**config.mk**
```make
export PLATFORM = asap7
export DESIGN_NAME = machine_timer
export DESIGN_NICKNAME = d
export VERILOG_FILES = /design/src/rtl/machine_timer.sv
export SDC_FILE = /design/constraint.sdc
export NUM_CORES = 1
export LEC_CHECK = 0
export BUFFER_PORTS_ARGS = -buffer_cell BUFx2_ASAP7_75t_R
export CAP_MARGIN = 15
export CORE_MARGIN = 0.5
export CORE_UTILIZATION = 60
export CORNER = TC
export CTS_CLUSTER_SIZE = 30
export DETAILED_ROUTE_END_ITERATION = 7
export PLACE_DENSITY = 0.8
export SYNTH_ARGS = -nofsm -noshare
export SYNTH_HDL_FRONTEND = slang
export SYNTH_SLANG_ARGS = --single-unit
```
**constraint.sdc**
```tcl
# times in ps, capacitances in fF
create_clock -name clk -period 1001 [get_ports clk]
set_input_delay 200.2 -clock clk [delete_from_list [all_inputs] [get_ports clk]]
set_output_delay 200.2 -clock clk [all_outputs]
set_load 2 [all_outputs]
```
**src/rtl/machine_timer.sv**
```systemverilog
`default_nettype none
// ============================================================================
// Module   : machine_timer
// Summary  : Bus-slave machine timer: 64-bit mtime with prescaler, 64-bit
//            mtimecmp and a level interrupt while mtime >= mtimecmp.
//            Optional macro MACHINE_TIMER_SNAPSHOT_EN adds a coherent
//            lo-then-hi read shadow for mtime_hi.
// Revision : 1.0 - initial release
// ============================================================================
module machine_timer #(
   parameter logic [31:0] BASE_ADDR  = 32'h4000_0000,
   parameter int          PRESCALE_W = 16
) (
   input  logic        clk,
   input  logic        rst,
   input  logic [31:0] bus_address,
   input  logic [31:0] bus_write_data,
   input  logic [3:0]  bus_byte_enable,
   input  logic        bus_write_enable,
   input  logic        bus_read_enable,
   output logic [31:0] bus_read_data,
   output logic        bus_busy,
   output logic        timer_interrupt_request
);

   localparam logic [2:0] OFF_MTIME_LO = 3'd0;
   localparam logic [2:0] OFF_MTIME_HI = 3'd1;
   localparam logic [2:0] OFF_CMP_LO   = 3'd2;
   localparam logic [2:0] OFF_CMP_HI   = 3'd3;
   localparam logic [2:0] OFF_CTRL     = 3'd4;

   logic                  sel;
   logic                  wr_hit;
   logic                  rd_hit;
   logic [2:0]            offset;
   logic [31:0]           wmask;
   logic [31:0]           ctrl_word;
   logic                  tick;

   logic [63:0]           mtime_q, mtime_d;
   logic [63:0]           mtimecmp_q, mtimecmp_d;
   logic                  enable_q, enable_d;
   logic [PRESCALE_W-1:0] div_q, div_d;
   logic [PRESCALE_W-1:0] pcnt_q, pcnt_d;
   logic                  irq_q, irq_d;
`ifdef MACHINE_TIMER_SNAPSHOT_EN
   logic [31:0]           shadow_q, shadow_d;
`endif

   logic unused_addr_lsbs;
   assign unused_addr_lsbs = &{1'b0, bus_address[1:0]};

   function automatic logic [31:0] merge_bytes(input logic [31:0] old_v,
                                                input logic [31:0] new_v,
                                                input logic [31:0] mask);
      return (old_v & ~mask) | (new_v & mask);
   endfunction

   always_comb begin
      sel       = (bus_address[31:5] == BASE_ADDR[31:5]);
      offset    = bus_address[4:2];
      wr_hit    = sel & bus_write_enable;
      rd_hit    = sel & bus_read_enable;
      wmask     = {{8{bus_byte_enable[3]}}, {8{bus_byte_enable[2]}},
                   {8{bus_byte_enable[1]}}, {8{bus_byte_enable[0]}}};
      ctrl_word = (32'(div_q) << 16) | {31'd0, enable_q};
      tick      = enable_q & (pcnt_q == div_q);
   end

   always_comb begin
      mtime_d    = mtime_q;
      mtimecmp_d = mtimecmp_q;
      enable_d   = enable_q;
      div_d      = div_q;
      pcnt_d     = pcnt_q;

      if (enable_q) begin
         pcnt_d = tick ? '0 : pcnt_q + 1'b1;
      end
      if (tick) begin
         mtime_d = mtime_q + 64'd1;
      end

      // A write to either mtime half replaces the increment and restarts the prescaler.
      if (wr_hit) begin
         case (offset)
            OFF_MTIME_LO: begin
               mtime_d = {mtime_q[63:32], merge_bytes(mtime_q[31:0], bus_write_data, wmask)};
               pcnt_d  = '0;
            end
            OFF_MTIME_HI: begin
               mtime_d = {merge_bytes(mtime_q[63:32], bus_write_data, wmask), mtime_q[31:0]};
               pcnt_d  = '0;
            end
            OFF_CMP_LO: begin
               mtimecmp_d[31:0] = merge_bytes(mtimecmp_q[31:0], bus_write_data, wmask);
            end
            OFF_CMP_HI: begin
               mtimecmp_d[63:32] = merge_bytes(mtimecmp_q[63:32], bus_write_data, wmask);
            end
            OFF_CTRL: begin
               if (bus_byte_enable[0]) begin
                  enable_d = bus_write_data[0];
               end
               for (int i = 0; i < PRESCALE_W; i++) begin
                  if (wmask[16+i]) begin
                     div_d[i] = bus_write_data[16+i];
                  end
               end
            end
            default: begin
            end
         endcase
      end

      irq_d = (mtime_d >= mtimecmp_d);
   end

`ifdef MACHINE_TIMER_SNAPSHOT_EN
   always_comb begin
      shadow_d = shadow_q;
      if (rd_hit && (offset == OFF_MTIME_LO)) begin
         shadow_d = mtime_q[63:32];
      end
   end
`endif

   always_comb begin
      bus_read_data = '0;
      if (rd_hit) begin
         case (offset)
            OFF_MTIME_LO: bus_read_data = mtime_q[31:0];
`ifdef MACHINE_TIMER_SNAPSHOT_EN
            OFF_MTIME_HI: bus_read_data = shadow_q;
`else
            OFF_MTIME_HI: bus_read_data = mtime_q[63:32];
`endif
            OFF_CMP_LO:   bus_read_data = mtimecmp_q[31:0];
            OFF_CMP_HI:   bus_read_data = mtimecmp_q[63:32];
            OFF_CTRL:     bus_read_data = ctrl_word;
            default:      bus_read_data = '0;
         endcase
      end
   end

   always_ff @(posedge clk or posedge rst) begin
      if (rst) begin
         mtime_q    <= '0;
         mtimecmp_q <= '1;
         enable_q   <= 1'b0;
         div_q      <= '0;
         pcnt_q     <= '0;
         irq_q      <= 1'b0;
`ifdef MACHINE_TIMER_SNAPSHOT_EN
         shadow_q   <= '0;
`endif
      end else begin
         mtime_q    <= mtime_d;
         mtimecmp_q <= mtimecmp_d;
         enable_q   <= enable_d;
         div_q      <= div_d;
         pcnt_q     <= pcnt_d;
         irq_q      <= irq_d;
`ifdef MACHINE_TIMER_SNAPSHOT_EN
         shadow_q   <= shadow_d;
`endif
      end
   end

   assign bus_busy                = 1'b0;
   assign timer_interrupt_request = irq_q;

endmodule
`default_nettype wire
```
**asap7_excerpts/config.mk**
```make
# Some lines of asap7/config.mk
# The design's config.mk overrides what is set with ?=.
export DONT_USE_CELLS          = *x1p*_ASAP7* *xp*_ASAP7*
export DONT_USE_CELLS          += SDF* ICG*
export IO_PLACER_H             ?= M4
export IO_PLACER_V             ?= M5
export PLACE_DENSITY ?= 0.60
export MIN_ROUTING_LAYER       ?= M2
export MIN_CLK_ROUTING_LAYER   ?= M4
export MAX_ROUTING_LAYER       ?= M7
```
**asap7_excerpts/tech.lef**
```lef
# Some lines of asap7/lef/asap7_tech_1x_201209.lef
LAYER M2
  TYPE ROUTING ;
  DIRECTION HORIZONTAL ;
  WIDTH 0.018 ;
  PITCH 0.045 0.036 ;
END M2
LAYER M3
  TYPE ROUTING ;
  DIRECTION VERTICAL ;
  PITCH 0.036 ;
  WIDTH 0.018 ;
END M3
LAYER M4
  TYPE ROUTING ;
  DIRECTION HORIZONTAL ;
  PITCH 0.048 ;
  WIDTH 0.024 ;
END M4
LAYER M5
  TYPE ROUTING ;
  DIRECTION VERTICAL ;
  PITCH 0.048 ;
  WIDTH 0.024 ;
END M5
LAYER M6
  TYPE ROUTING ;
  DIRECTION HORIZONTAL ;
  PITCH 0.064 ;
  WIDTH 0.032 ;
END M6
LAYER M7
  TYPE ROUTING ;
  DIRECTION VERTICAL ;
  PITCH 0.064 ;
  WIDTH 0.032 ;
  TYPE ROUTING ;
  DIRECTION VERTICAL ;
END M7
# Some lines of asap7/lef/asap7sc7p5t_28_R_1x_220121a.lef
SITE asap7sc7p5t
  CLASS CORE ;
  SIZE 0.054 BY 0.270 ;
END asap7sc7p5t
```
**asap7_excerpts/setRC.tcl**
```tcl
# Some lines of asap7/setRC.tcl
# Resistance in kohm and capacitance in fF, per um of wire. Final timing uses extracted values instead.
set_layer_rc -layer M2 -resistance 4.62311E-02 -capacitance 1.84542E-01
set_layer_rc -layer M3 -resistance 3.63251E-02 -capacitance 1.53955E-01
set_layer_rc -layer M4 -resistance 2.03083E-02 -capacitance 1.89434E-01
set_layer_rc -layer M5 -resistance 1.93005E-02 -capacitance 1.71593E-01
set_layer_rc -layer M6 -resistance 1.18619E-02 -capacitance 1.76146E-01
set_layer_rc -layer M7 -resistance 1.25311E-02 -capacitance 1.47030E-01
set_wire_rc -signal -resistance 3.23151E-02 -capacitance 1.73323E-01
set_wire_rc -clock -resistance 5.13971E-02 -capacitance 1.44549E-01
```
**asap7_excerpts/cells.lib**
```liberty
/* Parts of the Liberty data used for synthesis and timing (excerpt, values as in the source). It
   holds, for a selection of cell families, the type with the most instances after synthesis of the
   first run. It also covers part of the worst setup path after layout of the first run. Some of
   that path's arcs have their delay table, in full. All files have the units and conditions of the
   first. Other cells, attributes and tables are omitted. */
/* asap7/lib/NLDM/asap7sc7p5t_INVBUF_RVT_TT_nldm_220122.lib.gz */
library (asap7sc7p5t_INVBUF_RVT_TT_nldm_211120) {
  delay_model : table_lookup;
  capacitive_load_unit (1,ff);
  leakage_power_unit : "1pW";
  time_unit : "1ps";
  voltage_unit : "1V";
  nom_temperature : 25;
  nom_voltage : 0.7;
  operating_conditions (PVT_0P7V_25C) {
    process : 1;
    temperature : 25;
    voltage : 0.7;
  }
  lu_table_template (delay_template_7x7_x1) {
    variable_1 : input_net_transition;
    variable_2 : total_output_net_capacitance;
  }
  cell (BUFx2_ASAP7_75t_R) {
    area : 0.0729;
    pin (Y) {
      direction : output;
      function : "A";
      timing () {
        related_pin : "A";
        timing_sense : positive_unate;
        timing_type : combinational;
        cell_fall (delay_template_7x7_x1) {
          index_1 ("5, 10, 20, 40, 80, 160, 320");
          index_2 ("1.44, 2.88, 5.76, 11.52, 23.04, 46.08, 92.16");
          values ( \
            "18.469, 21.5177, 26.7805, 36.4587, 55.2937, 92.8053, 167.651", \
            "20.1543, 23.2247, 28.4881, 38.1668, 57.0363, 94.5265, 169.396", \
            "23.8343, 26.8191, 32.0155, 41.7962, 60.6564, 98.2173, 173.081", \
            "30.2713, 33.4216, 38.7057, 48.4234, 67.1997, 104.667, 179.54", \
            "39.1506, 42.5447, 48.1008, 57.9234, 76.8625, 114.324, 189.127", \
            "51.4428, 55.2048, 61.1634, 71.2342, 90.1515, 127.804, 202.553", \
            "67.8243, 72.1925, 78.8022, 89.4095, 108.375, 145.638, 220.33" \
          );
        }
      }
    }
    pin (A) {
      direction : input;
      capacitance : 0.534279;
    }
  }
  cell (INVx1_ASAP7_75t_R) {
    area : 0.04374;
    leakage_power () {
      value : 51.1588;
    }
    pin (Y) {
      direction : output;
      function : "!A";
    }
    pin (A) {
      direction : input;
      capacitance : 0.619928;
    }
  }
}
/* asap7/lib/NLDM/asap7sc7p5t_SEQ_RVT_TT_nldm_220123.lib */
library (asap7sc7p5t_SEQ_RVT_TT_nldm_220123) {
  cell (DFFASRHQNx1_ASAP7_75t_R) {
    area : 0.37908;
    leakage_power () {
      value : 288.555;
    }
    pin (QN) {
      direction : output;
      function : "IQN";
    }
    pin (CLK) {
      direction : input;
      capacitance : 0.462899;
    }
    pin (D) {
      direction : input;
      capacitance : 0.561679;
    }
    pin (RESETN) {
      direction : input;
      capacitance : 0.73979;
    }
    pin (SETN) {
      direction : input;
      capacitance : 1.07945;
    }
    ff (IQN,IQNN) {
      clear : "!SETN";
      clocked_on : "CLK";
      next_state : "!D";
      preset : "!RESETN";
    }
  }
}
/* asap7/lib/NLDM/asap7sc7p5t_SIMPLE_RVT_TT_nldm_211120.lib.gz */
library (asap7sc7p5t_SIMPLE_RVT_TT_nldm_211120) {
  lu_table_template (delay_template_7x7_x1) {
    variable_1 : input_net_transition;
    variable_2 : total_output_net_capacitance;
  }
  cell (NAND2x1_ASAP7_75t_R) {
    area : 0.08748;
    leakage_power () {
      value : 91.2355;
    }
    pin (Y) {
      direction : output;
      function : "(!A) + (!B)";
    }
    pin (A) {
      direction : input;
      capacitance : 0.990183;
    }
    pin (B) {
      direction : input;
      capacitance : 0.990331;
    }
  }
  cell (OR3x1_ASAP7_75t_R) {
    area : 0.08748;
    pin (Y) {
      direction : output;
      function : "(A) + (B) + (C)";
      timing () {
        related_pin : "C";
        timing_sense : positive_unate;
        timing_type : combinational;
        cell_fall (delay_template_7x7_x1) {
          index_1 ("5, 10, 20, 40, 80, 160, 320");
          index_2 ("0.72, 1.44, 2.88, 5.76, 11.52, 23.04, 46.08");
          values ( \
            "27.9606, 31.5357, 37.4773, 47.77, 66.8839, 104.335, 178.991", \
            "29.074, 32.6708, 38.621, 48.8835, 68.0187, 105.477, 180.134", \
            "31.1625, 34.7543, 40.6799, 50.9759, 70.111, 107.56, 182.219", \
            "34.8504, 38.4776, 44.4442, 54.7112, 73.8859, 111.315, 185.969", \
            "40.131, 43.9123, 50.0861, 60.5315, 79.814, 117.305, 191.944", \
            "47.9471, 51.9898, 58.5046, 69.3361, 88.8213, 126.511, 201.259", \
            "60.1479, 64.6324, 71.6151, 82.9485, 102.859, 140.383, 215.225" \
          );
        }
      }
    }
    pin (A) {
      direction : input;
      capacitance : 0.591509;
    }
    pin (B) {
      direction : input;
      capacitance : 0.553062;
    }
    pin (C) {
      direction : input;
      capacitance : 0.553348;
    }
  }
}
```
=== Use of the excerpt's cells after synthesis of the first run ===
{| class="wikitable"
|+ Instances and area
! cell type !! number !! area of all instances (um^2)
|-
| DFFASRHQNx1 || 162 || 61.411
|-
| NAND2x1 || 152 || 13.297
|-
| INVx1 || 133 || 5.817
|-
| BUFx2 || 130 || 9.477
|-
| OR3x1 || 67 || 5.861
|-
| types not in the excerpt (40) || 882 || 101.418
|-
| total || 1526 || 197.282
|}

=== Cell delays on the worst setup path of the routed design of the first run ===
Loads are pin plus wire capacitance. Wire resistance can move a delay away from a plain table lookup.

* Path type: input port to output port
* Arrival at the input port: 200.2 ps

{| class="wikitable"
|+ Arcs
! cell type !! pins !! transitions !! input wire delay (ps) !! input slew (ps) !! fanout !! output load (fF) !! cell delay (ps) !! arrival at the output (ps)
|-
| BUFx2 || A->Y || fall->fall || 0.1 || 0.2 || 3 || 3.49 || 20.8 || 221.0
|-
| OR4x1 || C->Y || fall->fall || 0.3 || 17.1 || 1 || 0.58 || 37.7 || 259.0
|-
| OR5x1 || E->Y || fall->fall || 0.0 || 12.8 || 2 || 2.05 || 54.5 || 313.6
|-
| OR3x1 || C->Y || fall->fall || 0.5 || 26.7 || 8 || 8.15 || 59.2 || 373.2
|-
| OR4x1 || C->Y || fall->fall || 1.7 || 64.9 || 16 || 22.97 || 121.2 || 496.2
|-
| BUFx3 || A->Y || fall->fall || 1.5 || 175.6 || 17 || 22.95 || 74.4 || 572.0
|-
| NOR2x1 || A->Y || fall->rise || 7.7 || 67.8 || 1 || 0.69 || 19.4 || 599.1
|-
| BUFx2 || A->Y || rise->rise || 0.1 || 18.7 || 1 || 2.13 || 23.3 || 622.4
|}

* Data arrival time: 622.6 ps
* Required time: 800.8 ps
* Setup slack: 178.2 ps

==> results of run 1 <==
[report_power, final]
part	switching, mW	internal (mW)
sequential	0.0000000141	0.140
combinational	0.0274	0.0143
clock	0.0878	0.0797
total	0.115	0.234
[Yosys cell counts (12+ instances only)]
| cell type | n | area (µm²) |
|---|---|---|
| AND2x2 | 64 | 5.599 |
| AND3x1 | 37 | 3.237 |
| AND4x1 | 17 | 1.735 |
| AO21x1 | 99 | 8.661 |
| AO32x1 | 12 | 1.400 |
| AOI21x1 | 16 | 1.866 |
| BUFx2 | 130 | 9.477 |
| DFFASRHQNx1 | 162 | 61.41 |
| INVx1 | 133 | 5.817 |
| MAJx2 | 23 | 3.018 |
| NAND2x1 | 152 | 13.30 |
| NOR2x1 | 88 | 7.698 |
| OA211x2 | 35 | 4.082 |
| OA21x2 | 104 | 10.61 |
| OA222x2 | 34 | 5.949 |
| OA22x2 | 22 | 3.208 |
| OA31x2 | 16 | 3.499 |
| OAI21x1 | 42 | 4.899 |
| OR2x2 | 39 | 3.412 |
| OR3x1 | 67 | 5.861 |
| OR4x1 | 66 | 6.736 |
| OR5x1 | 20 | 2.333 |
| XNOR2x2 | 39 | 6.255 |
| XOR2x2 | 23 | 3.689 |
[area by class of cell]
cell class	count	area [µm²]
tap	134	3.907
clock inverter	14	2.318
clock buffer	18	3.441
tie	163	7.130
sequential	162	61.41
timing repair buffer	113	8.573
inverter	133	5.861
fill	1776	115.1
multi-input combinational	1090	119.5
[cells by family (layout without fill, tap and decap cells)]
family	Yosys count	after routing	synth area share, %
fa+ha+maj	23	23	1.530
compound gates	422	422	26.15
other cells	2	163	0.04434
flops	162	162	31.13
simple gates	577	577	27.34
buf+inv	272	278	8.240
xor+xnor	68	68	5.572
[per-stage QoR]
stage | std cells | power (mW) | area (µm²)
2_1_floorplan | 1687 | 0.1725 | 204.3
3_3_place_gp | 1795 | 0.1844 | 206.4
3_5_place_dp | 1795 | 0.1845 | 206.4
4_1_cts | 1827 | 0.3482 | 212.2
5_1_grt | 1827 | 0.3563 | 212.2
6_report | 1827 | 0.3491 | 212.2
[path summary, 6_finish.rpt]
path                                 start                      end  slack (ps)  cells after the start
max                        bus_address[21]        bus_read_data[28]         178                      8
min                          mtimecmp_q[0]            mtimecmp_q[0]          72                      2
max reg2reg                     mtime_q[4]  timer_interrupt_request         251                     14
min reg2reg                  mtimecmp_q[0]            mtimecmp_q[0]          72                      2
max in group asynchronous              rst           mtimecmp_q[15]         621                      3
min in group asynchronous              rst  timer_interrupt_request         133                      2
[layer usage]
layer / up-vias / global-route usage [%]
M1: 5527 / -
M7: - / 0
M3: 1582 / 35.25
M5: 4 / 3.758
M6: 0 / 0
M4: 175 / 4.921
M2: 8745 / 39.96
[sequential cells by signal, summed over array words and instances, names as in the netlist]
register / cells
pcnt_q: 16
mtime_q: 64
timer_interrupt_request: 1
enable_q: 1
div_q: 16
mtimecmp_q: 64
[worst register-to-register path, delay by kind of cell (launching register included)]
kind,cells,stage delay [ps]
AO/OA/AOI/OAI,3,85
AND/OR/NAND/NOR,9,466
buffers and inverters,1,51
flip-flops,1,95
XOR/XNOR,1,33
==> impl_metrics.py, run 1 <==
metrics = {
    "detailed_routing": {
        "routed_via_density": 8.776,
        "routed_wl_mm": 5.220,
        "drt-m2-wl_mm": 1.601,
        "drc": 0,
        "wl_per_cell_um": 2.857,
        "top_layer": "M6",
        "vias": 16033,
        "drt_iter0_drc": 487,
        "wl_m4_um": 861,
        "wl_m3_mm": 2.600,
        "dr.pass1.iters": 4,
        "final_antenna_net_count": 0,
    },
    "timing": {
        "setup_viol": 0,
        "tns_ps": 0,
        "timing.final.crit_share_pct": 82.20,
        "slew_headroom_pct": 1.756,
        "drv_slew": 0,
        "fin_skew_ps": 7.568,
        "worst_pin_slew_ps": 314.4,
        "fmaxAchievable_mhz": 1215,
        "finalHoldViolations": 0,
        "setup_ws_ps": 178.2,
        "whs_ps": 72.14,
        "rsz0062_at_grt": "false",
        "period_needed_ps": 822.8,
    },
    "clock_tree": {
        "clk_pin_slew_worst_paths_ps": 17,
        "cts_root_buffer": "BUFx4",
        "hold_buffers": 0,
        "cts-htree-levels": 4,
        "cts_tree": "built",
        "cts_resized": 0,
        "cts_buffers": 17,
        "postCtsSetupBuffers": 0,
        "cts_max_path_buffers": 2,
        "clock_sinks": 162,
        "insertion_delay_ps": 91,
    },
    "global_routing": {
        "grt_start_max_net_pins": 109,
        "grt_pass1_vias": 14075,
        "grt.total_usage_pct": 17.15,
        "grt_overflow": 0,
        "grt_pass1_wl_mm": 7.728,
    },
    "power": {
        "p_leak_nw": 187.4,
        "peakVddDrop_mv": 1.085,
        "powerDensity_nw_per_um2": 1645,
    },
    "worst_setup_path": {
        "slowest_stage": "OR4x1",
        "start_kind": "primary input",
        "worst-path-buf-inv": 3,
        "cp.arrival_ps": 623,
        "cp.required_ps": 801,
        "path_max_fanout": 17,
        "worstPathCellList": "BUFx2 -> OR4x1 -> OR5x1 -> OR3x1 -> OR4x1 -> BUFx3 -> NOR2x1 -> BUFx2",
        "critical_path.endpoint_type": "primary output",
        "cpPeakStageDelay_ps": 121,
        "cp_top_family": "simple AND/OR/NAND/NOR gates",
        "crit_type": "in2out",
    },
    "hold_path": {
        "hp-class": "reg2reg",
    },
    "floorplanning": {
        "die_area_um2": 366.0,
        "core-area_um2": 327.2,
        "std_cell_rows": 67,
        "die-width_um": 19.13,
        "die_y_um": 19.13,
        "pin_count": 106,
        "initial_core_util_pct": 60.29,
    },
    "layout": {
        "final_core_util_pct": 64.83,
        "final_nets": 1752,
        "drive_gt1_share_pct": 33.20,
        "mostFrequentLayoutCells": "DFFASRHQNx1 (162), TIEHIx1 (162), NAND2x1 (152), INVx1 (132), OA21x2 (104)",
        "synthToLayoutAreaGrowth_pct": 7.546,
        "num_antenna_cells": 0,
    },
    "synth": {
        "synthArstFlopShare_pct": 100.0,
        "syn_area_um2": 197.3,
        "synthCells": 1526,
        "ys_ff_latch": 162,
        "yosysUniqueCellTypes": 45,
        "synth-main-ff-cell": "DFFASRHQNx1",
        "synth_warnings": 1,
        "avgSynthCellArea_um2": 0.1293,
        "yosysSeqAreaShare_pct": 31.13,
    },
    "place": {
        "post-place-ws_ps": 172.6,
        "port_buffers": 102,
        "dpl.hpwl_mm": 3.828,
        "gp_congestion": 0.6615,
    },
    "status": {
        "status": "finished clean",
    },
    "flow_run": {
        "cap_violations": 0,
    },
}
Note: power is estimated with default switching activity, not from simulation.
==> inputs of run 2 (changes only) <==
--- a/config.mk
+++ b/config.mk
@@ -5,6 +5,7 @@
 export SDC_FILE = /design/constraint.sdc
 export NUM_CORES = 1
 export LEC_CHECK = 0
+export ABC_AREA = 1
 export BUFFER_PORTS_ARGS = -buffer_cell BUFx2_ASAP7_75t_R
 export CAP_MARGIN = 15
 export CORE_MARGIN = 0.5
==> constraint.sdc (replaced) <==
# times in ps, capacitances in fF
create_clock -name clk -period 790 [get_ports clk]
set_input_delay 158 -clock clk [delete_from_list [all_inputs] [get_ports clk]]
set_output_delay 158 -clock clk [all_outputs]
set_load 2 [all_outputs]
==> run 2 against run 1 <==
Register-to-register slack lost 56 ps. Non-clock buffer count grew 15. Sequential power grew 7%. Count of clock-buffer cells in the layout grew 3. Global-route usage grew 0.28 points. Die area grew 16%. Core utilization grew 0.69 points. First-iteration DRC count shrank 1.4%.
==> impl_metrics.py, run 2 <==
metrics = {
    "status": {
        "status": "finished clean",
    },
    "global_routing": {
        "grt_pass1_wl_mm": 9.166,
        "grt_overflow": 0,
        "grt_start_max_net_pins": 105,
        "grt_pass1_vias": 16420,
        "grt.total_usage_pct": 17.43,
    },
    "hold_path": {
        "whs_endpoint": "mtimecmp_q[16]",
        "worstHoldStart": "mtimecmp_q[16]",
        "hold_depth": 1,
        "hp-class": "reg2reg",
    },
    "timing": {
        "finalHoldViolations": 0,
        "tns_ps": 0,
        "timing.final.crit_share_pct": 90.57,
        "drv_slew": 0,
        "rsz0062_at_grt": "false",
        "slew_headroom_pct": 34.98,
        "fmaxAchievable_mhz": 1398,
        "setup_viol": 0,
        "period_needed_ps": 715.5,
        "fin_skew_ps": 7.068,
        "worst_pin_slew_ps": 208.1,
    },
    "detailed_routing": {
        "routed_wl_mm": 6.140,
        "wl_m3_mm": 3.050,
        "dr.pass1.iters": 4,
        "vias": 18746,
        "drc": 0,
        "drt_iter0_drc": 480,
        "final_antenna_net_count": 0,
        "routed_via_density": 8.070,
        "wl_m4_mm": 1.081,
        "drt-m2-wl_mm": 1.815,
        "wl_per_cell_um": 2.643,
    },
    "clock_tree": {
        "hold_buffers": 0,
        "cts_resized": 0,
        "cts_root_buffer": "BUFx4",
        "cts_buffers": 17,
        "clk_pin_slew_worst_paths_ps": 18,
        "clock_sinks": 162,
        "cts_tree": "built",
        "postCtsSetupBuffers": 0,
        "cts_max_path_buffers": 2,
        "cts-htree-levels": 4,
        "insertion_delay_ps": 91,
    },
    "worst_setup_path": {
        "critPathLaunch": "bus_address[4]",
        "crit_type": "in2out",
        "path_max_fanout": 14,
        "cp.required_ps": 632,
        "r2r_slack_ps": 195,
        "start_kind": "primary input",
        "cpPeakStageDelay_ps": 93,
        "slowest_stage": "INVx1",
        "critical_path.endpoint_type": "primary output",
        "reg2reg_depth": 19,
        "cp.arrival_ps": 558,
        "r2r_end": "timer_interrupt_request",
        "r2r_start": "div_q[12]",
        "worstPathCellList": "BUFx2 -> INVx1 -> AND3x1 -> INVx1 -> OA211x2 -> OA211x2 -> NOR2x1 -> BUFx2",
    },
    "layout": {
        "drive_gt1_share_pct": 20.56,
        "synthToLayoutAreaGrowth_pct": 7.686,
        "largestRegisters": "mtime_q x64, mtimecmp_q x64",
        "num_antenna_cells": 0,
        "layout_commonest_cell": "INVx1",
        "final_nets": 2239,
        "mostFrequentLayoutCells": "INVx1 (303), NOR2x1 (260), NAND2x1 (241), DFFASRHQNx1 (162), TIEHIx1 (162)",
        "final_cells": 2323,
    },
    "synth": {
        "synthCells": 1963,
        "yosys.area_share.simple_pct": 33.42,
        "synth_comb_area_leader": "simple AND/OR/NAND/NOR gates",
        "synthArstFlopShare_pct": 100.0,
        "synth_warnings": 1,
        "avgSynthCellArea_um2": 0.1178,
        "synth-compound-area-share_pct": 24.70,
        "post_synth_main_area_contributors": "DFFASRHQNx1 (27%), NOR2x1 (9.8%), NAND2x1 (9.1%)",
        "ys_ff_latch": 162,
        "yosysUniqueCellTypes": 44,
        "synth_top_area_share_pct": 26.56,
        "synthAdderAreaFrac_pct": 0.3972,
        "yosys.area.top_type": "DFFASRHQNx1",
        "synth-main-ff-cell": "DFFASRHQNx1",
        "yosysSeqAreaShare_pct": 26.56,
        "synth-xor-area-share_pct": 4.786,
        "synth.most_common_cell": "INVx1",
        "syn_area_um2": 231.2,
        "yosys-top-cells-count": "INVx1 (306), NOR2x1 (260), NAND2x1 (241), DFFASRHQNx1 (162), OAI21x1 (133)",
    },
    "place": {
        "gp_congestion": 0.6482,
        "place_inst": 2291,
        "dpl.hpwl_mm": 4.655,
        "port_buffers": 102,
    },
    "power": {
        "powerDensity_nw_per_um2": 1692,
        "peakVddDrop_mv": 1.145,
        "p_leak_nw": 216.9,
    },
    "floorplanning": {
        "pin_count": 106,
        "initial_core_util_pct": 60.85,
        "core-area_um2": 380.0,
        "die_y_um": 20.63,
        "std_cell_rows": 72,
        "die-width_um": 20.63,
        "die_area_um2": 425.6,
    },
    "flow_run": {
        "cap_violations": 0,
    },
}
-- run 2: changes by cell type in the layout (fill, tap and decap cells not counted), moves of 30 or more --
cell,before,now
OR2x2,39,9
OR3x1,67,18
OR4x1,66,12
NOR2x1,88,260
AOI21x1,16,111
OA222x2,34,0
AND3x1,37,76
NAND2x1,152,241
AO32x1,12,69
OAI21x1,42,133
INVx1,132,303
OA21x2,104,54
-- run 2: worst max-delay path by stage --
stage	slack, ps	to	cells past startpoint
4_1_cts	93	bus_read_data[29]	8
5_1_grt	78	bus_read_data[29]	8
3_5_place_dp	94	bus_read_data[29]	8
3_3_place_gp	92	bus_read_data[29]	8
6_report	74	bus_read_data[29]	8
2_1_floorplan	191	bus_read_data[25]	9
-- run 2: power by group --
part | total (mW) | leakage (nW) | switching (mW) | internal, mW
sequential | 0.150 | 25.5 | 0.00000265 | 0.150
combinational | 0.0569 | 184 | 0.0410 | 0.0157
clock | 0.215 | 7.01 | 0.104 | 0.111
total | 0.421 | 217 | 0.145 | 0.276
-- run 2: area by class of cell --
class | instances | area [µm²]
tap | 144 | 4.199
clock buffer | 21 | 4.024
multi-input combinational | 1376 | 146.4
clock inverter | 10 | 1.108
sequential | 162 | 61.41
inverter | 319 | 14.27
timing repair buffer | 128 | 10.47
fill | 2025 | 131.0
tie | 163 | 7.130
-- run 2: logic make-up after synthesis --
logic type,after synthesis
AND/OR/NAND/NOR,794
other,2
XOR/XNOR,68
buffers and inverters,423
flip-flops,162
adder cells (fa/ha/maj),7
AO/OA/AOI/OAI,507
-- run 2: layer usage --
metal  global-route usage, %  vias up  share of wire (%)
M1                         -     6611                  -
M2                     39.84    10031                 30
M3                     35.46     1864                 50
M4                     5.849      230                 18
M5                     4.165       10                3.1
M6                         0        0              0.065
M7                         0        -                  0
-- run 2: per-stage QoR --
| stage | power [mW] | hold WS (ps) | setup slack, ps | instance area, µm² | utilization (%) |
|---|---|---|---|---|---|
| floorplan | 0.1918 | 58.66 | 190.7 | 238.3 | - |
| global placement | 0.2080 | 62.95 | 92.17 | 243.4 | 64.06 |
| detailed placement | 0.2084 | 64.17 | 93.58 | 243.4 | 64.06 |
| CTS | 0.4179 | 63.45 | 92.91 | 248.6 | 65.41 |
| global route | 0.4290 | 66.81 | 78.24 | 249.0 | 65.53 |
| finish | 0.4213 | 63.69 | 74.48 | 249.0 | 65.53 |
-- run 2: worst max-delay path: cells and delay by family --
kind | cells | cell delay [ps]
buf+inv | 4 | 201
compound gates | 2 | 102
simple gates | 2 | 88
==> inputs of run 3 (changes only) <==
--- a/config.mk
+++ b/config.mk
@@ -8,12 +8,13 @@
 export ABC_AREA = 1
 export BUFFER_PORTS_ARGS = -buffer_cell BUFx2_ASAP7_75t_R
 export CAP_MARGIN = 15
+export CORE_ASPECT_RATIO = 0.8
 export CORE_MARGIN = 0.5
-export CORE_UTILIZATION = 60
+export CORE_UTILIZATION = 57
 export CORNER = TC
 export CTS_CLUSTER_SIZE = 30
 export DETAILED_ROUTE_END_ITERATION = 7
-export PLACE_DENSITY = 0.8
+export PLACE_DENSITY = 0.79
 export SYNTH_ARGS = -nofsm -noshare
 export SYNTH_HDL_FRONTEND = slang
 export SYNTH_SLANG_ARGS = --single-unit
==> constraint.sdc (replaced) <==
# times in ps, capacitances in fF
create_clock -name clk -period 625 [get_ports clk]
set_input_delay 125 -clock clk [delete_from_list [all_inputs] [get_ports clk]]
set_output_delay 125 -clock clk [all_outputs]
set_load 2 [all_outputs]
==> run 3 against run 2 <==
Critical path depth rose by 1. Register-to-register slack lost 120 ps. First-iteration DRC count up 19%. Die area up 5.1%. Via count grew 0.61%. Setup slack worse by 50 ps. Clock power increased by 60%. Routed wire length up 2.5%. Core utilization down 2.3 points. Worst hold slack got worse by 5.8 ps. Combinational power is 29% higher. Final cell count increased by 0.65%. Critical path type unchanged. Largest power group unchanged.
==> impl_metrics.py, run 3 (same netlist as run 2, synthesis figures left out) <==
metrics = {
    "clock_tree": {
        "clock_sinks": 162,
        "cts_max_path_buffers": 2,
        "cts-htree-levels": 4,
        "postCtsSetupBuffers": 0,
        "cts_root_buffer": "BUFx8",
        "cts_buffers": 17,
        "hold_buffers": 0,
        "cts_tree": "built",
        "insertion_delay_ps": 84,
        "cts_resized": 0,
        "clk_pin_slew_worst_paths_ps": 12,
    },
    "place": {
        "place_inst": 2309,
        "gp_congestion": 0.6393,
        "post-place-ws_ps": 25.03,
        "port_buffers": 102,
        "dpl.hpwl_mm": 4.943,
        "postPlaceCellArea_um2": 246.1,
    },
    "global_routing": {
        "grt_start_max_net_pins": 77,
        "grt.total_usage_pct": 17.00,
        "grtUsagem2_pct": 40.75,
        "m3_usage_pct": 32.74,
        "m4_usage_pct": 7.745,
        "grt_overflow": 0,
        "grt_pass1_wl_mm": 9.368,
        "top_usage_layer": "M2",
        "grt_pass1_vias": 16834,
    },
    "timing": {
        "timing.final.crit_share_pct": 96.04,
        "finalHoldViolations": 0,
        "slew_headroom_pct": 55.51,
        "worst_pin_slew_ps": 142.4,
        "drv_slew": 0,
        "fmaxAchievable_mhz": 1666,
        "setup_ws_ps": 24.76,
        "fin_skew_ps": 8.268,
        "setup_viol": 0,
        "rsz0062_at_grt": "false",
        "whs_ps": 57.90,
        "tns_ps": 0,
        "period_needed_ps": 600.2,
    },
    "power": {
        "p_total_mw": 0.6067,
        "peakVddDrop_mv": 1.856,
        "powerDensity_nw_per_um2": 2397,
        "p_leak_nw": 226.3,
    },
    "floorplanning": {
        "core-area_um2": 400.3,
        "die_area_um2": 447.2,
        "std_cell_rows": 66,
        "die-width_um": 23.52,
        "pin_count": 106,
        "initial_core_util_pct": 57.77,
        "die_y_um": 19.01,
    },
    "detailed_routing": {
        "wl_per_cell_um": 2.691,
        "routed_wl_mm": 6.291,
        "routed_via_density": 8.067,
        "drt_iter0_drc": 571,
        "vias": 18861,
        "drc": 0,
        "dr.pass1.iters": 4,
        "final_antenna_net_count": 0,
    },
    "layout": {
        "final_nets": 2269,
        "stdcell_area_um2": 253.1,
        "final_cells": 2338,
        "mostFrequentLayoutCells": "INVx1 (303), NOR2x1 (260), NAND2x1 (241), DFFASRHQNx1 (162), TIEHIx1 (162)",
        "largestRegisters": "mtime_q x64, mtimecmp_q x64",
        "synthToLayoutAreaGrowth_pct": 9.445,
        "final_core_util_pct": 63.22,
        "drive_gt1_share_pct": 21.53,
        "layout_commonest_cell": "INVx1",
        "num_antenna_cells": 0,
    },
    "worst_setup_path": {
        "cpPeakStageDelay_ps": 53,
        "critical_path.endpoint_type": "primary output",
        "slowest_stage": "BUFx3",
        "r2r_end": "timer_interrupt_request",
        "worstPathCellList": "BUFx2 -> NOR2x1 -> AND2x2 -> INVx1 -> BUFx3 -> OA21x2 -> OA211x2 -> NOR2x1 -> BUFx2",
        "crit_cells": 9,
        "cp.required_ps": 500,
        "critPathLaunch": "bus_address[2]",
        "start_kind": "primary input",
        "setup.worst_path.end": "bus_read_data[5]",
        "cp_top_family": "buffers and inverters",
        "worst-path-buf-inv": 4,
        "r2r_start": "pcnt_q[12]",
        "reg2reg_depth": 19,
        "r2r_slack_ps": 72,
        "cp.arrival_ps": 475,
        "crit_type": "in2out",
        "path_max_fanout": 19,
    },
    "status": {
        "status": "finished clean",
    },
    "hold_path": {
        "hp-class": "in2async",
    },
    "flow_run": {
        "cap_violations": 0,
    },
}
[run 3: cell count changes in the layout (fill, tap and decap cells not counted), sizes merged]
cell | before | now
BUF | 149 | 182
INV | 328 | 323
CKINVDC | 1 | 0
[run 3: power breakdown]
part | total, mW | internal, mW | switching (mW) | leakage [nW]
Combinational | 0.0734 | 0.0212 | 0.0520 | 191
Sequential | 0.190 | 0.190 | 0.00000313 | 25.5
Clock | 0.343 | 0.210 | 0.133 | 10.0
[run 3: final cells by class]
cell class                      count  area [µm²]
Tap cell                          132       3.849
Multi-Input combinational cell   1376       146.4
Inverter                          319       14.27
Fill cell                        2179       147.2
Clock buffer                       24       6.255
Sequential cell                   162       61.41
Tie cell                          163       7.130
Clock inverter                      4      0.3208
Timing Repair Buffer              158       13.44
[run 3: worst min path at each step]
stage	from	endpoint	depth (start not counted)
global placement	mtimecmp_q[16]	mtimecmp_q[16]	1
detailed placement	mtimecmp_q[16]	mtimecmp_q[16]	1
global route	rst	mtime_q[61]	2
CTS	mtimecmp_q[16]	mtimecmp_q[16]	1
floorplan	mtimecmp_q[16]	mtimecmp_q[16]	1
finish	rst	mtime_q[61]	2
[run 3: metal layers]
layer  wire, µm  up-vias
M7            0        -
M6            7        0
M5           95        7
M4         1243      156
M3         2920     1929
M2         2025    10103
M1            -     6666
